$ cat config.mk
export PLATFORM = ihp-sg13g2
export DESIGN_NAME = mul_sched_flat
export DESIGN_NICKNAME = d
export VERILOG_FILES = /design/src/rtl/mul_sched_pkg.sv /design/src/rtl/mul_sched_if.sv /design/src/rtl/mul_sched_shift_scale.sv /design/src/rtl/mul_sched.sv /design/src/flat_wrapper.sv
export SDC_FILE = /design/constraint.sdc
export NUM_CORES = 1
export LEC_CHECK = 0
export ABC_AREA = 1
export BUFFER_PORTS_ARGS = -buffer_cell sg13g2_buf_2
export CAP_MARGIN = 15
export CORE_MARGIN = 20
export CORE_UTILIZATION = 45
export DETAILED_ROUTE_END_ITERATION = 10
export GPL_TIMING_DRIVEN = 0
export MAX_ROUTING_LAYER = Metal4
export PLACE_DENSITY = 0.74
export SLEW_MARGIN = 30
export SYNTH_ARGS = -nofsm -noshare
export SYNTH_HDL_FRONTEND = slang
export SYNTH_SLANG_ARGS = --single-unit
$ cat constraint.sdc
create_clock -name clk -period 1.9 [get_ports clk]
set_input_delay 0.285 -clock clk [delete_from_list [all_inputs] [get_ports clk]]
set_output_delay 0.285 -clock clk [all_outputs]
set_load 0.005 [all_outputs]
$ cat src/rtl/mul_sched_pkg.sv
// Shared definitions for the two-requester shift/subtract scaling scheduler:
// scale codes, FSM state encoding and the default operand width.
package mul_sched_pkg;

  localparam int DW_DEFAULT = 8;

  localparam logic [1:0] SEL_X1 = 2'b00;
  localparam logic [1:0] SEL_X3 = 2'b01;
  localparam logic [1:0] SEL_X7 = 2'b10;
  localparam logic [1:0] SEL_X8 = 2'b11;

  typedef enum logic [1:0] {
    IDLE = 2'd0,
    CALC = 2'd1,
    DONE = 2'd2
  } state_e;

endpackage

$ cat src/rtl/mul_sched_if.sv
// Request/result bundle between two requesters, the scheduler and the result consumer.
interface mul_sched_if
  import mul_sched_pkg::*;
#(
  parameter int DW = DW_DEFAULT,
  parameter int OW = DW + 3
);

  logic          req0_valid;
  logic [DW-1:0] req0_d;
  logic [1:0]    req0_sel;
  logic          req0_ready;
  logic          req1_valid;
  logic [DW-1:0] req1_d;
  logic [1:0]    req1_sel;
  logic          req1_ready;
  logic          out_valid;
  logic [OW-1:0] out_data;
  logic          out_id;
  logic          out_ready;
  logic          busy;
  logic [7:0]    op_count;

  // Scheduler side
  modport slave (
    input  req0_valid, req0_d, req0_sel, req1_valid, req1_d, req1_sel, out_ready,
    output req0_ready, req1_ready, out_valid, out_data, out_id, busy, op_count
  );

  // Requesters and consumer side
  modport master (
    output req0_valid, req0_d, req0_sel, req1_valid, req1_d, req1_sel, out_ready,
    input  req0_ready, req1_ready, out_valid, out_data, out_id, busy, op_count
  );

endinterface

$ cat src/rtl/mul_sched_shift_scale.sv
// Combinational constant scaler (x1/x3/x7/x8) built from shifts and one subtract.
module shift_scale
  import mul_sched_pkg::*;
#(
  parameter int DW = DW_DEFAULT,
  parameter int OW = DW + 3
) (
  input  logic [DW-1:0] d,
  input  logic [1:0]    sel,
  output logic [OW-1:0] res
);

  logic [OW-1:0] ext;

  // Widen before shifting so x8 of the largest operand keeps its top bits.
  assign ext = OW'(d);

  always_comb begin
    // NOTE: default assignment first so no path leaves res unassigned (no latch).
    res = ext;
    case (sel)
      SEL_X1: res = ext;
      SEL_X3: res = (ext << 2) - ext;
      SEL_X7: res = (ext << 3) - ext;
      SEL_X8: res = ext << 3;
    endcase
  end

endmodule

$ cat src/rtl/mul_sched.sv
// Two-requester scheduler: fair arbitration in IDLE, one-cycle scaling in CALC,
// result held in DONE until the consumer accepts it.
module mul_sched
  import mul_sched_pkg::*;
#(
  parameter int DW = DW_DEFAULT,
  parameter int OW = DW + 3
) (
  input  logic         clk,
  input  logic         rst,
  mul_sched_if.slave   bus
);

  state_e        state_q, state_d;
  logic [DW-1:0] d_q;
  logic [1:0]    sel_q;
  logic          id_q;
  logic          last_id_q;
  logic [OW-1:0] out_data_q;
  logic [7:0]    op_count_q;
  logic [OW-1:0] scaled;
  logic          grant0, grant1, accept, handshake;

  shift_scale #(.DW(DW), .OW(OW)) u_scale (
    .d   (d_q),
    .sel (sel_q),
    .res (scaled)
  );

  // Grants are gated by rst so no requester sees ready while reset is held.
  always_comb begin
    grant0 = 1'b0;
    grant1 = 1'b0;
    if (rst && state_q == IDLE) begin
      if (bus.req0_valid && bus.req1_valid) begin
        grant0 = last_id_q;
        grant1 = !last_id_q;
      end else begin
        grant0 = bus.req0_valid;
        grant1 = bus.req1_valid;
      end
    end
  end

  assign accept    = grant0 | grant1;
  assign handshake = (state_q == DONE) && bus.out_ready;

  always_comb begin
    state_d = state_q;
    case (state_q)
      IDLE:    if (accept) state_d = CALC;
      CALC:    state_d = DONE;
      DONE:    if (bus.out_ready) state_d = IDLE;
      default: state_d = IDLE;
    endcase
  end

  // last_id resets to 1 so requester 0 wins the first tie.
  always_ff @(posedge clk or negedge rst) begin
    if (!rst) begin
      state_q    <= IDLE;
      d_q        <= '0;
      sel_q      <= SEL_X1;
      id_q       <= 1'b0;
      last_id_q  <= 1'b1;
      out_data_q <= '0;
      op_count_q <= 8'd0;
    end else begin
      // NOTE: non-blocking assignments so every register samples pre-edge values.
      state_q <= state_d;
      if (accept) begin
        d_q   <= grant1 ? bus.req1_d   : bus.req0_d;
        sel_q <= grant1 ? bus.req1_sel : bus.req0_sel;
        id_q  <= grant1;
      end
      if (state_q == CALC) out_data_q <= scaled;
      if (handshake) begin
        last_id_q  <= id_q;
        op_count_q <= op_count_q + 8'd1;
      end
    end
  end

  assign bus.req0_ready = grant0;
  assign bus.req1_ready = grant1;
  assign bus.out_valid  = (state_q == DONE);
  assign bus.out_data   = out_data_q;
  assign bus.out_id     = id_q;
  assign bus.busy       = (state_q != IDLE);
  assign bus.op_count   = op_count_q;

endmodule

$ cat src/flat_wrapper.sv
// flat-port wrapper written by rule: the top's interface ports become plain ports
module mul_sched_flat import mul_sched_pkg::*;
#(
  parameter int DW = DW_DEFAULT,
  parameter int OW = DW + 3
)
  (clk, rst, bus_req0_valid, bus_req0_d, bus_req0_sel, bus_req1_valid, bus_req1_d, bus_req1_sel, bus_out_ready, bus_req0_ready, bus_req1_ready, bus_out_valid, bus_out_data, bus_out_id, bus_busy, bus_op_count);
  mul_sched_if #(.DW(DW), .OW(OW)) bus_i ();
  input  logic clk;
  input  logic rst;
  input wire logic [$bits(bus_i.req0_valid)-1:0] bus_req0_valid;
  input wire logic [$bits(bus_i.req0_d)-1:0] bus_req0_d;
  input wire logic [$bits(bus_i.req0_sel)-1:0] bus_req0_sel;
  input wire logic [$bits(bus_i.req1_valid)-1:0] bus_req1_valid;
  input wire logic [$bits(bus_i.req1_d)-1:0] bus_req1_d;
  input wire logic [$bits(bus_i.req1_sel)-1:0] bus_req1_sel;
  input wire logic [$bits(bus_i.out_ready)-1:0] bus_out_ready;
  output wire logic [$bits(bus_i.req0_ready)-1:0] bus_req0_ready;
  output wire logic [$bits(bus_i.req1_ready)-1:0] bus_req1_ready;
  output wire logic [$bits(bus_i.out_valid)-1:0] bus_out_valid;
  output wire logic [$bits(bus_i.out_data)-1:0] bus_out_data;
  output wire logic [$bits(bus_i.out_id)-1:0] bus_out_id;
  output wire logic [$bits(bus_i.busy)-1:0] bus_busy;
  output wire logic [$bits(bus_i.op_count)-1:0] bus_op_count;
  assign bus_i.req0_valid = bus_req0_valid;
  assign bus_i.req0_d = bus_req0_d;
  assign bus_i.req0_sel = bus_req0_sel;
  assign bus_i.req1_valid = bus_req1_valid;
  assign bus_i.req1_d = bus_req1_d;
  assign bus_i.req1_sel = bus_req1_sel;
  assign bus_i.out_ready = bus_out_ready;
  assign bus_req0_ready = bus_i.req0_ready;
  assign bus_req1_ready = bus_i.req1_ready;
  assign bus_out_valid = bus_i.out_valid;
  assign bus_out_data = bus_i.out_data;
  assign bus_out_id = bus_i.out_id;
  assign bus_busy = bus_i.busy;
  assign bus_op_count = bus_i.op_count;
  mul_sched #(.DW(DW), .OW(OW)) u_core (.clk(clk), .rst(rst), .bus(bus_i));
endmodule
Yosys cells after proc, flatten, opt, wreduce, memory -nomap -nowiden. Index checks and enable logic that the tools add are counted.

Muxes and demuxes: 10. Bitwise operators: 1. Equal/unequal tests: 7. Add/subtract/negate cells: 3. Reduce and logical (&&, ||, !) cells: 8.

Operator list (count): $pmux W11 S4 (1); $sub A10 B8 Y11 (1); $sub A11 B8 Y11 (1); $add A8 B1 Y8 const B (1); $mux W8 (1); $eq A2 B2 Y1 const B (3); $mux W2 (3); $pmux W2 S3 (1); $eq A2 B1 Y1 const B (2); $logic_not A2 Y1 (2); $mux W1 (4); $logic_and A1 B1 Y1 (3); $ne A2 B1 Y1 const B (1); $ne A2 B2 Y1 const B (1); $reduce_and A2 Y1 (1); $reduce_bool A2 Y1 (1); $logic_not A1 Y1 (1); $or A1 B1 Y1 (1).

Input bits: 25. Register bits: 33. Word-level logic and storage cells: 36.

Longest topological paths before layout. Gate-level depths: netlist of the first run.

Depth in word-level cells: 6. Gate-level depth with buffers: 18. Depth with buffers taken out: 18.

Cells and area by module. A second synthesis of the first run with hierarchy kept.

Cell total of the unflattened synthesis: 234. Area, all modules: 3536.1 um^2.

Modules (own cells, without submodules): mul_sched (instances 1, cells an instance 142, area each 2718.0 um^2); shift_scale (instances 1, cells an instance 92, area each 818.1 um^2).

Least setup slack after synthesis of the first run. OpenSTA, ideal clock, no wires.

Kind: register to register. Start point: register u_core.sel_q[1]. End point: register u_core.out_data_q[8], in the netlist u_core.bus.out_data[8]. Path slack: 0.569 ns. Stages on the path, launching flop included: 16. Setup time: 0.121 ns. Arrival time: 1.210 ns. Buffers on the path: 0. Required time: 1.779 ns. Path through: dfrbpq_1 > nand3_1 > nand2_1 > nor2b_1 > o21ai_1 > nand2_2 > nand2_2 > nand2_2 > nand2_2 > nand2_2 > nand2_2 > nand2_2 > a21oi_1 > nand2b_1 > nand2_1 > a21oi_2.

Longest elaborated chain between the ends: 2. Elaborated cells between the ends (all ways): 5. Classes of those cells: 3 x eq/ne; 1 x mux; 1 x reduce/logical.

RTL lines: start: declaration (RTL line mul_sched.sv:16) `logic [1:0] sel_q;`; start signal: assignment (RTL line mul_sched.sv:73) `sel_q <= grant1 ? bus.req1_sel : bus.req0_sel;`; $eq A2 B2 Y1 (tied with other cells) (RTL line mul_sched_shift_scale.sv:21) `case (sel)`; $pmux W11 S4 (*) (RTL line mul_sched_shift_scale.sv:21); end signal: assignment (RTL line mul_sched.sv:76) `if (state_q == CALC) out_data_q <= scaled;`; end: declaration (RTL line mul_sched.sv:19) `logic [OW-1:0] out_data_q;`.

Every way passes the cells marked *; elsewhere a longest branch is shown, timed or not. A chain may end at the register's enable or synchronous reset.

Final worst setup path of the first run.
Start point: register u_core.sel_q[1]. End point: register u_core.out_data_q[9], in the netlist u_core.bus.out_data[9].

The elaborated chain is that of the path after synthesis.

==> key figures, run 1 <==
Clock network
  • Clock Tree Buf Depth: 2
  • Htree depth: 3
  • TritonCTS buffer count: 9
  • Insertion delay to the later sink of the worst-skew pair: between 0.2 and 0.25 ns
  • # hold bufs at CTS: 0
  • Worst-path clk slew: ~0.040 ns
  • Clock Sinks: 33
  • Post-CTS Setup Bufs: 0
  • CTS resizes: 0
  • Clock root buffer: buf_4
  • CTS tree: built

Final layout
  • Final core occ: a little under three fifths
  • Layout cell share with drive strength beyond 1: 24.1%
  • Nets: approximately 320
  • Fin area: approximately 4000 sq um
  • Antenna Cells: 0
  • Area growth, synth to finish: 21.0%

Detailed routing
  • Vias: about 1600
  • WL final: 5.98 mm
  • Pre-antenna DRT Iters: 4
  • Drt via density: around 5.3
  • DR iter-0 viols: 32
  • Antenna Nets Post-Route: 0
  • DRC violation count after routing: 0
  • Avg WL per Cell: approximately 20 um

Floorplan
  • Core Box Area: ~7000 sq um
  • Die height: 126 um
  • Die X: ~130 um
  • Initial cell density of the core: 46.8%
  • Tap Cells: 0
  • Number of placed I/O pins: between 40 and 50
  • Die Area: approximately 16000 sq um
  • Site Rows: 22

GRT
  • Number of global-route vias before repair: ~1600
  • First-pass GRT wire length: slightly above 9 mm
  • Largest net degree at the start of global routing: 9
  • Gr usage total: about 7.4%
  • Initial antenna violation count: 0
  • Total global routing overflow: 0

Setup path
  • Last element of the critical path: u_core.bus.out_data[9]
  • Setup CP Type: flip-flop to flip-flop
  • CP Launch Type: flip-flop
  • End of the worst register-to-register path: u_core.bus.out_data[9]
  • R2r worst-path depth: 15
  • Reg2reg start: u_core.sel_q[1]
  • Critical path endpoint category: flip-flop
  • CP Max Fanout: 8
  • Critical path launch point: u_core.sel_q[1]
  • Slowest CP cell: dfrbpq_1
  • Slowest cell delay on critical path: 0.28 ns
  • Crit-path cells: nand2_2 -> buf_4 -> buf_1 -> o21ai_1 -> xnor2_1 -> nand2_2 -> nand2_2 -> nand2_2 -> nand2_2 -> nand2_2 -> nand3_1 -> nand2_1 -> nand2_1 -> nand2_1 -> a21oi_2
  • CP dominant cell by count: nand2_2
  • R2R Setup Slk: around 0.28 ns
  • Critical path data required time: about 2.0 ns
  • Worst Path Arrival: 1.72 ns

Run
  • Max-cap violation count: 0

Placement
  • Post-DP Area: about 3900 sq um
  • Buffers on Ports: 48
  • Hpwl dp: between 4 and 5 mm
  • Placer congestion estimate: around 0.66

Synthesis
  • Register bit count reported by yosys: 33
  • Ys flop type: dfrbpq_1
  • Area share of the largest cell type after synthesis: between 40% and 50%
  • Number of library cell types mapped by synthesis: 24
  • Area contributors post-synth: dfrbpq_1 49%, o21ai_1 6.8%, nand2_1 6.1%, nand2b_1 5.7%, nand3_1 4.4%
  • Syn nets: 243
  • Area leader, netlist: dfrbpq_1
  • Syn Inst Count: roughly 220
  • Ys Warns: 1
  • Synthesized cell area: 3330 sq um
  • Syn_area_per_cell: roughly 15 sq um
  • Sequential area share after synthesis: around half

Worst hold path
  • Hold Path Class: input port to flip-flop

STA
  • Number of max-fanout violations in the final report: 0
  • Final critical-path required period: 1.62 ns
  • Layout Skew: between 0.003 and 0.004 ns
  • Final Hold Vio Count: 0
  • Setup tns final: 0 ns
  • Fin crit share: between 80 and 90%
  • Slew Limit Headroom: 90.1%
  • Tightest Pin Transition: 0.248 ns
  • Pins over their slew limit: 0
  • Fmax: around 600 MHz
  • RSZ-0062 raised after global routing: false
  • Setup violations, final: 0

Power and ir drop
  • Pleak: 210 nW
  • Pwr Total: roughly 3.1 mW
  • Max rail drop VDD: between 10 and 15 mV
  • PD cells: 776 nW/um^2

Status
  • Status: finished, final reports clean
[worst min path at each step]
stage / cells after the start / start / slack, ns / endpoint
after floorplan: 1 / u_core.bus.op_count[7] / 0.27 / u_core.bus.op_count[7]
after global placement: 1 / u_core.bus.op_count[7] / 0.27 / u_core.bus.op_count[7]
after detailed placement: 1 / u_core.bus.op_count[7] / 0.27 / u_core.bus.op_count[7]
after CTS: 2 / bus_out_ready / 0.22 / u_core.state_q[1]
after global routing: 2 / bus_out_ready / 0.21 / u_core.state_q[1]
final: 2 / bus_out_ready / 0.22 / u_core.state_q[1]
[sequential cells by signal, summed over array words and instances, names as in the netlist]
signal,flops
u_core.d_q,8
u_core.last_id_q,1
u_core.bus.out_data,11
u_core.sel_q,2
u_core.state_q,2
u_core.bus.op_count,8
u_core.bus.out_id,1
[area by class of cell]
class | count | area (sq um)
clock inverter | 7 | 38.1
buffer | 6 | 50.8
timing repair buffer | 61 | 530
inverter | 23 | 131
multi-input combinational | 156 | 1530
sequential | 33 | 1620
clock buffer | 9 | 131
fill | 423 | 3080
[power by group]
group	internal, mW	switching, mW	total, mW
clock network	0.184	0.157	0.341
registers	1.35	0.165	1.51
logic	0.569	0.699	1.27
total	2.10	1.02	3.12
[routing by layer]
metal	vias up	wire length, um	GRT usage, %
Metal2	652	3240	12.8
Metal1	900	-	-
Metal4	0	13	0
Metal5	-	0	-
Metal3	4	2730	8.97
[per-stage QoR]
stage | hold WS [ns] | worst slack [ns] | cells
5_1_grt | 0.205 | 0.130 | 295
3_5_place_dp | 0.270 | 0.145 | 279
2_1_floorplan | 0.268 | 0.569 | 218
6_report | 0.224 | 0.277 | 295
4_1_cts | 0.216 | 0.277 | 295
3_3_place_gp | 0.271 | 0.228 | 266
[placed cells by master, fill, tap and decap left out, types with 6 or more instances in the layout]
master    synthesis  layout
o21ai_1          25      25
nand2_2          10      10
nor2_1            6       6
nand2b_1         21      21
nor2b_1           7       7
nand3_1          16      16
a22oi_1           7       7
inv_1            22      29
nand2_1          28      28
buf_4             1      10
a21oi_1           6       6
dfrbpq_1         33      33
xnor2_1           8       8
buf_2             0      48
buf_1             5      18
[synth_stat cells, types with 3 or more instances]
library cell / number
a21oi_1: 6
a221oi_1: 4
a22oi_1: 7
and2_1: 3
buf_1: 5
dfrbpq_1: 33
inv_1: 22
mux2_1: 3
nand2_1: 28
nand2_2: 10
nand2b_1: 21
nand3_1: 16
nor2_1: 6
nor2b_1: 7
o21ai_1: 25
xnor2_1: 8
xor2_1: 5
[cells by family after synthesis]
kind of cell | after synthesis | synth area share [%]
and+or+nand+nor | 94 | 24.5
xor gates and xnor gates | 13 | 5.67
muxes | 3 | 1.64
buffers and inverters | 29 | 5.46
DFF | 33 | 48.6
AOI/OAI and AO/OA | 46 | 14.1
[critical path, delay by kind of cell (launching register included)]
family / cells / cell delay, ns
and+or+nand+nor: 10 / 0.62
DFF: 1 / 0.28
buffers and inverters: 2 / 0.23
AOI/OAI and AO/OA: 2 / 0.21
xor gates and xnor gates: 1 / 0.15
(Power assumes the default switching activity.)
==> inputs of run 2 (changes only) <==
--- a/config.mk
+++ b/config.mk
@@ -6,9 +6,9 @@
 export NUM_CORES = 1
 export LEC_CHECK = 0
 export ABC_AREA = 1
-export BUFFER_PORTS_ARGS = -buffer_cell sg13g2_buf_2
+export BUFFER_PORTS_ARGS = -buffer_cell sg13g2_buf_4
 export CAP_MARGIN = 15
-export CORE_MARGIN = 20
+export CORE_MARGIN = 25
 export CORE_UTILIZATION = 45
 export DETAILED_ROUTE_END_ITERATION = 10
 export GPL_TIMING_DRIVEN = 0
==> run 2 against run 1 <==
Effect of this change: wire length up 5.3%; flip-flop and latch count is the same; first-iteration DRC count rose by 41%.
==> key figures, run 2 (synthesis gave the netlist of run 1 again) <==
Detailed routing
  • Drt via density: ~5.4
  • WL final: 6.29 mm
  • Pre-antenna DRT Iters: 4
  • Vias: ~1600
  • DRC violation count after routing: 0
  • Antenna Nets Post-Route: 0
  • DR iter-0 viols: 45
  • Avg WL per Cell: between 20 and 25 um

STA
  • Setup violations, final: 0
  • Slew Limit Headroom: about nine tenths
  • Worst hold margin: between 0.2 and 0.25 ns
  • Layout Skew: 0.00366 ns
  • Setup tns final: 0 ns
  • Final critical-path required period: ~1.6 ns
  • Final worst slack: 0.289 ns
  • Tightest Pin Transition: between 0.2 and 0.3 ns
  • Fin crit share: a little over four fifths
  • Final Hold Vio Count: 0
  • Number of max-fanout violations in the final report: 0
  • Fmax: ~620 MHz
  • Pins over their slew limit: 0
  • RSZ-0062 raised after global routing: false

Floorplan
  • Number of placed I/O pins: 49
  • Die height: around 140 um
  • Initial cell density of the core: a little under half
  • Die Area: 18500 sq um
  • Site Rows: 22
  • Tap Cells: 0
  • Core Box Area: just over 7000 sq um
  • Die X: ~140 um

Setup path
  • Reg2reg start: u_core.sel_q[1]
  • Crit-path cells: buf_4 -> buf_1 -> buf_1 -> nor2b_1 -> nand2_1 -> inv_1 -> buf_1 -> buf_4
  • R2r worst-path depth: 14
  • Worst Path Arrival: 1.33 ns
  • Setup CP Type: input port to primary output
  • CP dominant cell by count: buf_1
  • Worst Path Buf+Inv: 6
  • Critical path data required time: 1.62 ns
  • Critical path endpoint category: primary output
  • CP Max Fanout: 8
  • End of the worst register-to-register path: u_core.bus.out_data[8]
  • WP depth: 8
  • R2R Setup Slk: 0.31 ns
  • Delay-heaviest family, CP: buffers and inverters
  • Slowest CP cell: buf_1
  • CP Launch Type: input port
  • Slowest cell delay on critical path: 0.24 ns

Clock network
  • Clock root buffer: buf_4
  • Clock Sinks: 33
  • CTS resizes: 0
  • TritonCTS buffer count: 9
  • Post-CTS Setup Bufs: 0
  • Worst-path clk slew: 0.04 ns
  • Clock Tree Buf Depth: 2
  • Insertion delay to the later sink of the worst-skew pair: between 0.2 and 0.25 ns
  • # hold bufs at CTS: 0
  • Htree depth: 3
  • CTS tree: built

Final layout
  • Area growth, synth to finish: 28.9%
  • Nets: 315
  • Fin area: about 4300 sq um
  • Largest register FFs: 11
  • Antenna Cells: 0
  • Commonest cells after routing, fill and taps aside: 58 x buf_4, 33 x dfrbpq_1, 29 x inv_1
  • Layout cell share with drive strength beyond 1: between 20 and 25%
  • Most common cell after layout, fill and taps aside: buf_4

Worst hold path
  • Hold EP: u_core.state_q[1]
  • Hold Path Class: input port to flip-flop
  • Depth of the worst hold-timing path: 2
  • Hold_sp: bus_out_ready

Placement
  • Dpl ws: 0.125 ns
  • Post-DP Area: about 4100 sq um
  • Placer congestion estimate: between 0.6 and 0.7
  • Buffers on Ports: 48
  • Hpwl dp: ~5.1 mm

GRT
  • Initial antenna violation count: 0
  • Total global routing overflow: 0
  • Largest net degree at the start of global routing: 9
  • Gr usage total: about 7.0%
  • Number of global-route vias before repair: 1728
  • First-pass GRT wire length: between 10 and 15 mm

Run
  • Max-cap violation count: 0

Power and ir drop
  • Max rail drop VDD: between 9 and 10 mV
  • Pint: ~2.2 mW
  • Psw: a little over 1 mW
  • Clock network power share: 10.7%
  • PD cells: ~750 nW/um^2
  • Sequential power share: a little under half
  • Sw Share: 31.9%
  • Combinational Power Share: 42.2%
  • Pleak: 201 nW

Status
  • Status: finished, final reports clean
-- run 2: area by class of cell --
type | count | area, sq um
Clock buffer | 9 | 131
Inverter | 23 | 131
Timing Repair Buffer | 61 | 791
Multi-Input combinational cell | 156 | 1530
Buffer | 6 | 50.8
Fill cell | 402 | 2820
Clock inverter | 7 | 38.1
Sequential cell | 33 | 1620
-- run 2: metrics by stage --
step | total power, mW | util, % | instances
2_1_floorplan | 2.40 | - | 218
3_3_place_gp | 2.84 | 56.6 | 266
3_5_place_dp | 2.89 | 57.9 | 279
4_1_cts | 3.24 | 60.3 | 295
5_1_grt | 3.46 | 60.3 | 295
6_report | 3.22 | 60.3 | 295
-- run 2: power by group through the flow --
stage,clock network (mW),logic (mW),registers (mW)
5_1_grt,0.383,1.53,1.55
6_report,0.345,1.36,1.52
4_1_cts,0.352,1.37,1.52
3_3_place_gp,0,1.31,1.53
3_5_place_dp,0,1.36,1.53
2_1_floorplan,0,0.916,1.49
-- run 2: routing by layer --
| metal | vias up | GRT usage (%) | wire length, um |
|---|---|---|---|
| Metal5 | - | - | 0 |
| Metal4 | 0 | 0 | 79 |
| Metal3 | 15 | 8.61 | 2960 |
| Metal2 | 666 | 12.1 | 3250 |
| Metal1 | 901 | - | - |
-- run 2: worst max-delay path by stage --
stage,startpoint,end
floorplan,u_core.sel_q[1],u_core.bus.out_data[8]
global placement,rst,bus_req1_ready
detailed placement,rst,u_core.sel_q[1]
CTS,rst,bus_req1_ready
global route,u_core.sel_q[1],u_core.bus.out_data[9]
finish,rst,bus_req1_ready
-- run 2: worst register-to-register path, stage delays in order (launching register included) --
cell and delay [ns]:
dfrbpq_1 0.27, nand2_2 0.11, buf_4 0.10, buf_1 0.13, o21ai_1 0.15, xnor2_1 0.15
nand2_2 0.08, nand2_2 0.04, nand2_2 0.05, nand2_2 0.04, nand2_2 0.07, a21oi_1 0.08
nand2b_1 0.08, nand2_1 0.06, a21oi_2 0.06
==> inputs of run 3 (changes only) <==
--- a/config.mk
+++ b/config.mk
@@ -13,7 +13,7 @@
 export DETAILED_ROUTE_END_ITERATION = 10
 export GPL_TIMING_DRIVEN = 0
 export MAX_ROUTING_LAYER = Metal4
-export PLACE_DENSITY = 0.74
+export PLACE_DENSITY = 0.77
 export SLEW_MARGIN = 30
 export SYNTH_ARGS = -nofsm -noshare
 export SYNTH_HDL_FRONTEND = slang
==> constraint.sdc (replaced) <==
create_clock -name clk -period 1.3 [get_ports clk]
set_input_delay 0.195 -clock clk [delete_from_list [all_inputs] [get_ports clk]]
set_output_delay 0.195 -clock clk [all_outputs]
set_load 0.005 [all_outputs]
==> run 3 against run 2 <==
Effect of this change: clock power is 48% higher; die area stayed put; critical path depth is 8 higher; core utilization is 3.6 points higher; wire length is 6.8% higher; the flow now finishes with violations (setup timing); final area is 6.0% higher; clock skew hardly changed; first-iteration DRC count is 53% higher; sequential share of layout area is 2.0 points lower; non-clock buffer count is 20 higher; clock-buffer cell count stayed put; cell count is 6.8% higher.
==> key figures, run 3 (synthesis gave the netlist of run 1 again) <==
Final layout
  • Nets: 335
  • Commonest cells after routing, fill and taps aside: 58 x buf_4, 33 x buf_1, 29 x inv_1, 29 x dfrbpq_1, 25 x o21ai_1
  • Largest register FFs: 11
  • Area growth, synth to finish: 36.6%
  • Layout cell share with drive strength beyond 1: between 20% and 30%
  • # fillers: around 400
  • Register cell area after layout: 1620 sq um
  • Most common cell after layout, fill and taps aside: buf_4
  • Final core occ: a little under two thirds
  • Antenna Cells: 0
  • Footprint of the multi-input gates: 1570 sq um

Detailed routing
  • Avg WL per Cell: about 21 um
  • Antenna Nets Post-Route: 0
  • Pre-antenna DRT Iters: 4
  • Vias: 1652
  • Drt via density: between 5 and 6
  • WL final: between 6 and 7 mm
  • DR iter-0 viols: 69
  • DRC violation count after routing: 0

Status
  • Failing checks: setup timing
  • Status: finished, violations left

STA
  • Pins over their slew limit: 0
  • Setup tns final: -0.435 ns
  • Number of max-fanout violations in the final report: 0
  • Setup violations, final: 4
  • Layout Skew: 0.00397 ns
  • Tightest Pin Transition: between 0.2 and 0.25 ns
  • Final worst slack: -0.129 ns
  • RSZ-0062 raised after global routing: true
  • Fin crit share: 110%
  • Final critical-path required period: around 1.4 ns
  • Slew Limit Headroom: about nine tenths
  • Worst hold margin: ~0.13 ns
  • Final Hold Vio Count: 0
  • Fmax: about 700 MHz

Run
  • Max-cap violation count: 0

Power and ir drop
  • PD cells: around 1100 nW/um^2
  • Max rail drop VDD: 8.66 mV
  • Combinational Power Share: a little under half
  • Psw: around 1.7 mW
  • Pleak: roughly 190 nW
  • Clock network power share: 10.0%
  • Sw Share: between 30% and 40%
  • Sequential power share: between 40 and 50%
  • Pint: around 3.5 mW

Setup path
  • CP Launch Type: flip-flop
  • Worst Path Arrival: between 1.5 and 2 ns
  • CP Max Fanout: 4
  • Worst Path Buf+Inv: 3
  • Delay-heaviest family, CP: simple AND/OR/NAND/NOR gates
  • Slowest cell delay on critical path: roughly 0.19 ns
  • Critical path data required time: about 1.4 ns
  • CP dominant cell by count: nand2_2
  • Setup CP Type: flip-flop to flip-flop
  • Slowest CP cell: dfrbpq_2
  • Critical path endpoint category: flip-flop
  • Crit-path cells: inv_4 -> nand2_2 -> buf_8 -> buf_16 -> o21ai_1 -> xnor2_1 -> nand2_2 -> nand2_2 -> nand2_2 -> nand2_2 -> nand2_2 -> nand3_1 -> nand2_1 -> nand2_1 -> nand2_2 -> a21oi_2

Floorplan
  • Tap Cells: 0
  • Number of placed I/O pins: 49
  • Die X: between 100 and 150 um
  • Die Area: roughly 18000 sq um
  • Site Rows: 22
  • Die height: about 140 um
  • Core Box Area: roughly 7100 sq um
  • Initial cell density of the core: roughly 47%

Clock network
  • Clock root buffer: buf_4
  • # hold bufs at CTS: 0
  • Htree depth: 3
  • Insertion delay to the later sink of the worst-skew pair: 0.22 ns
  • CTS tree: built
  • Clock Sinks: 33
  • Worst-path clk slew: 0.04 ns
  • Clock Tree Buf Depth: 2
  • TritonCTS buffer count: 9

Placement
  • Buffers on Ports: between 40 and 50
  • Dpl ws: -0.322 ns
  • Hpwl dp: approximately 5.2 mm
  • Placer congestion estimate: approximately 0.6

GRT
  • Largest net degree at the start of global routing: 9
  • Initial antenna violation count: 0
  • First-pass GRT wire length: just over 10 mm
  • Gr usage total: 7.28%
  • Total global routing overflow: 0
  • Number of global-route vias before repair: 1705

Worst hold path
  • Hold Path Class: input port to flip-flop
## run 3: worst paths after layout
path / start / endpoint / slack (ns) / depth (start not counted)
setup / recovery: u_core.sel_q[0] / u_core.bus.out_data[9] / -0.13 / 16
hold / removal: bus_out_ready / u_core.state_q[1] / 0.13 / 2
setup reg to reg: u_core.sel_q[0] / u_core.bus.out_data[9] / -0.13 / 16
hold reg to reg: u_core.bus.op_count[7] / u_core.bus.op_count[7] / 0.29 / 1
max in group asynchronous: rst / u_core.bus.out_data[7] / 0.84 / 2
min in group asynchronous: rst / u_core.state_q[0] / 0.18 / 1
## run 3: power groups by stage
stage | registers, mW | clock network [mW] | logic (mW)
final | 2.22 | 0.509 | 2.38
after global routing | 2.26 | 0.570 | 2.64
after CTS | 2.21 | 0.522 | 2.28
after detailed placement | 2.24 | 0 | 2.00
after global placement | 2.23 | 0 | 1.92
after floorplan | 2.18 | 0 | 1.34
## run 3: final cells by class
type,instances,share of cell area [%]
Multi-Input combinational cell,156,34.6
Sequential cell,33,35.7
Clock inverter,7,0.839
Buffer,6,1.32
Clock buffer,9,2.88
Inverter,23,2.88
Timing Repair Buffer,81,21.7
## run 3: through the flow
step                instances  power, mW  area, sq um
CTS                       311       5.01         4470
detailed placement        279       4.25         4120
floorplan                 218       3.52         3330
global placement          266       4.15         4030
finish                    315       5.10         4540
global route              315       5.47         4540
## run 3: what timing repair did
action,4_1_cts,5_1_grt
endpoints found under the setup margin,17,19
pin swaps,9,8
endpoints found under the hold margin,0,0
setup buffers,17,4
gates resized for setup,9,15
## run 3: per-layer routing
layer | wire length [um] | GRT usage, % | vias to the layer above
Metal1 | - | - | 938
Metal2 | 3560 | 13.1 | 688
Metal3 | 3000 | 8.43 | 26
Metal4 | 162 | 0 | 0
Metal5 | 0 | - | -
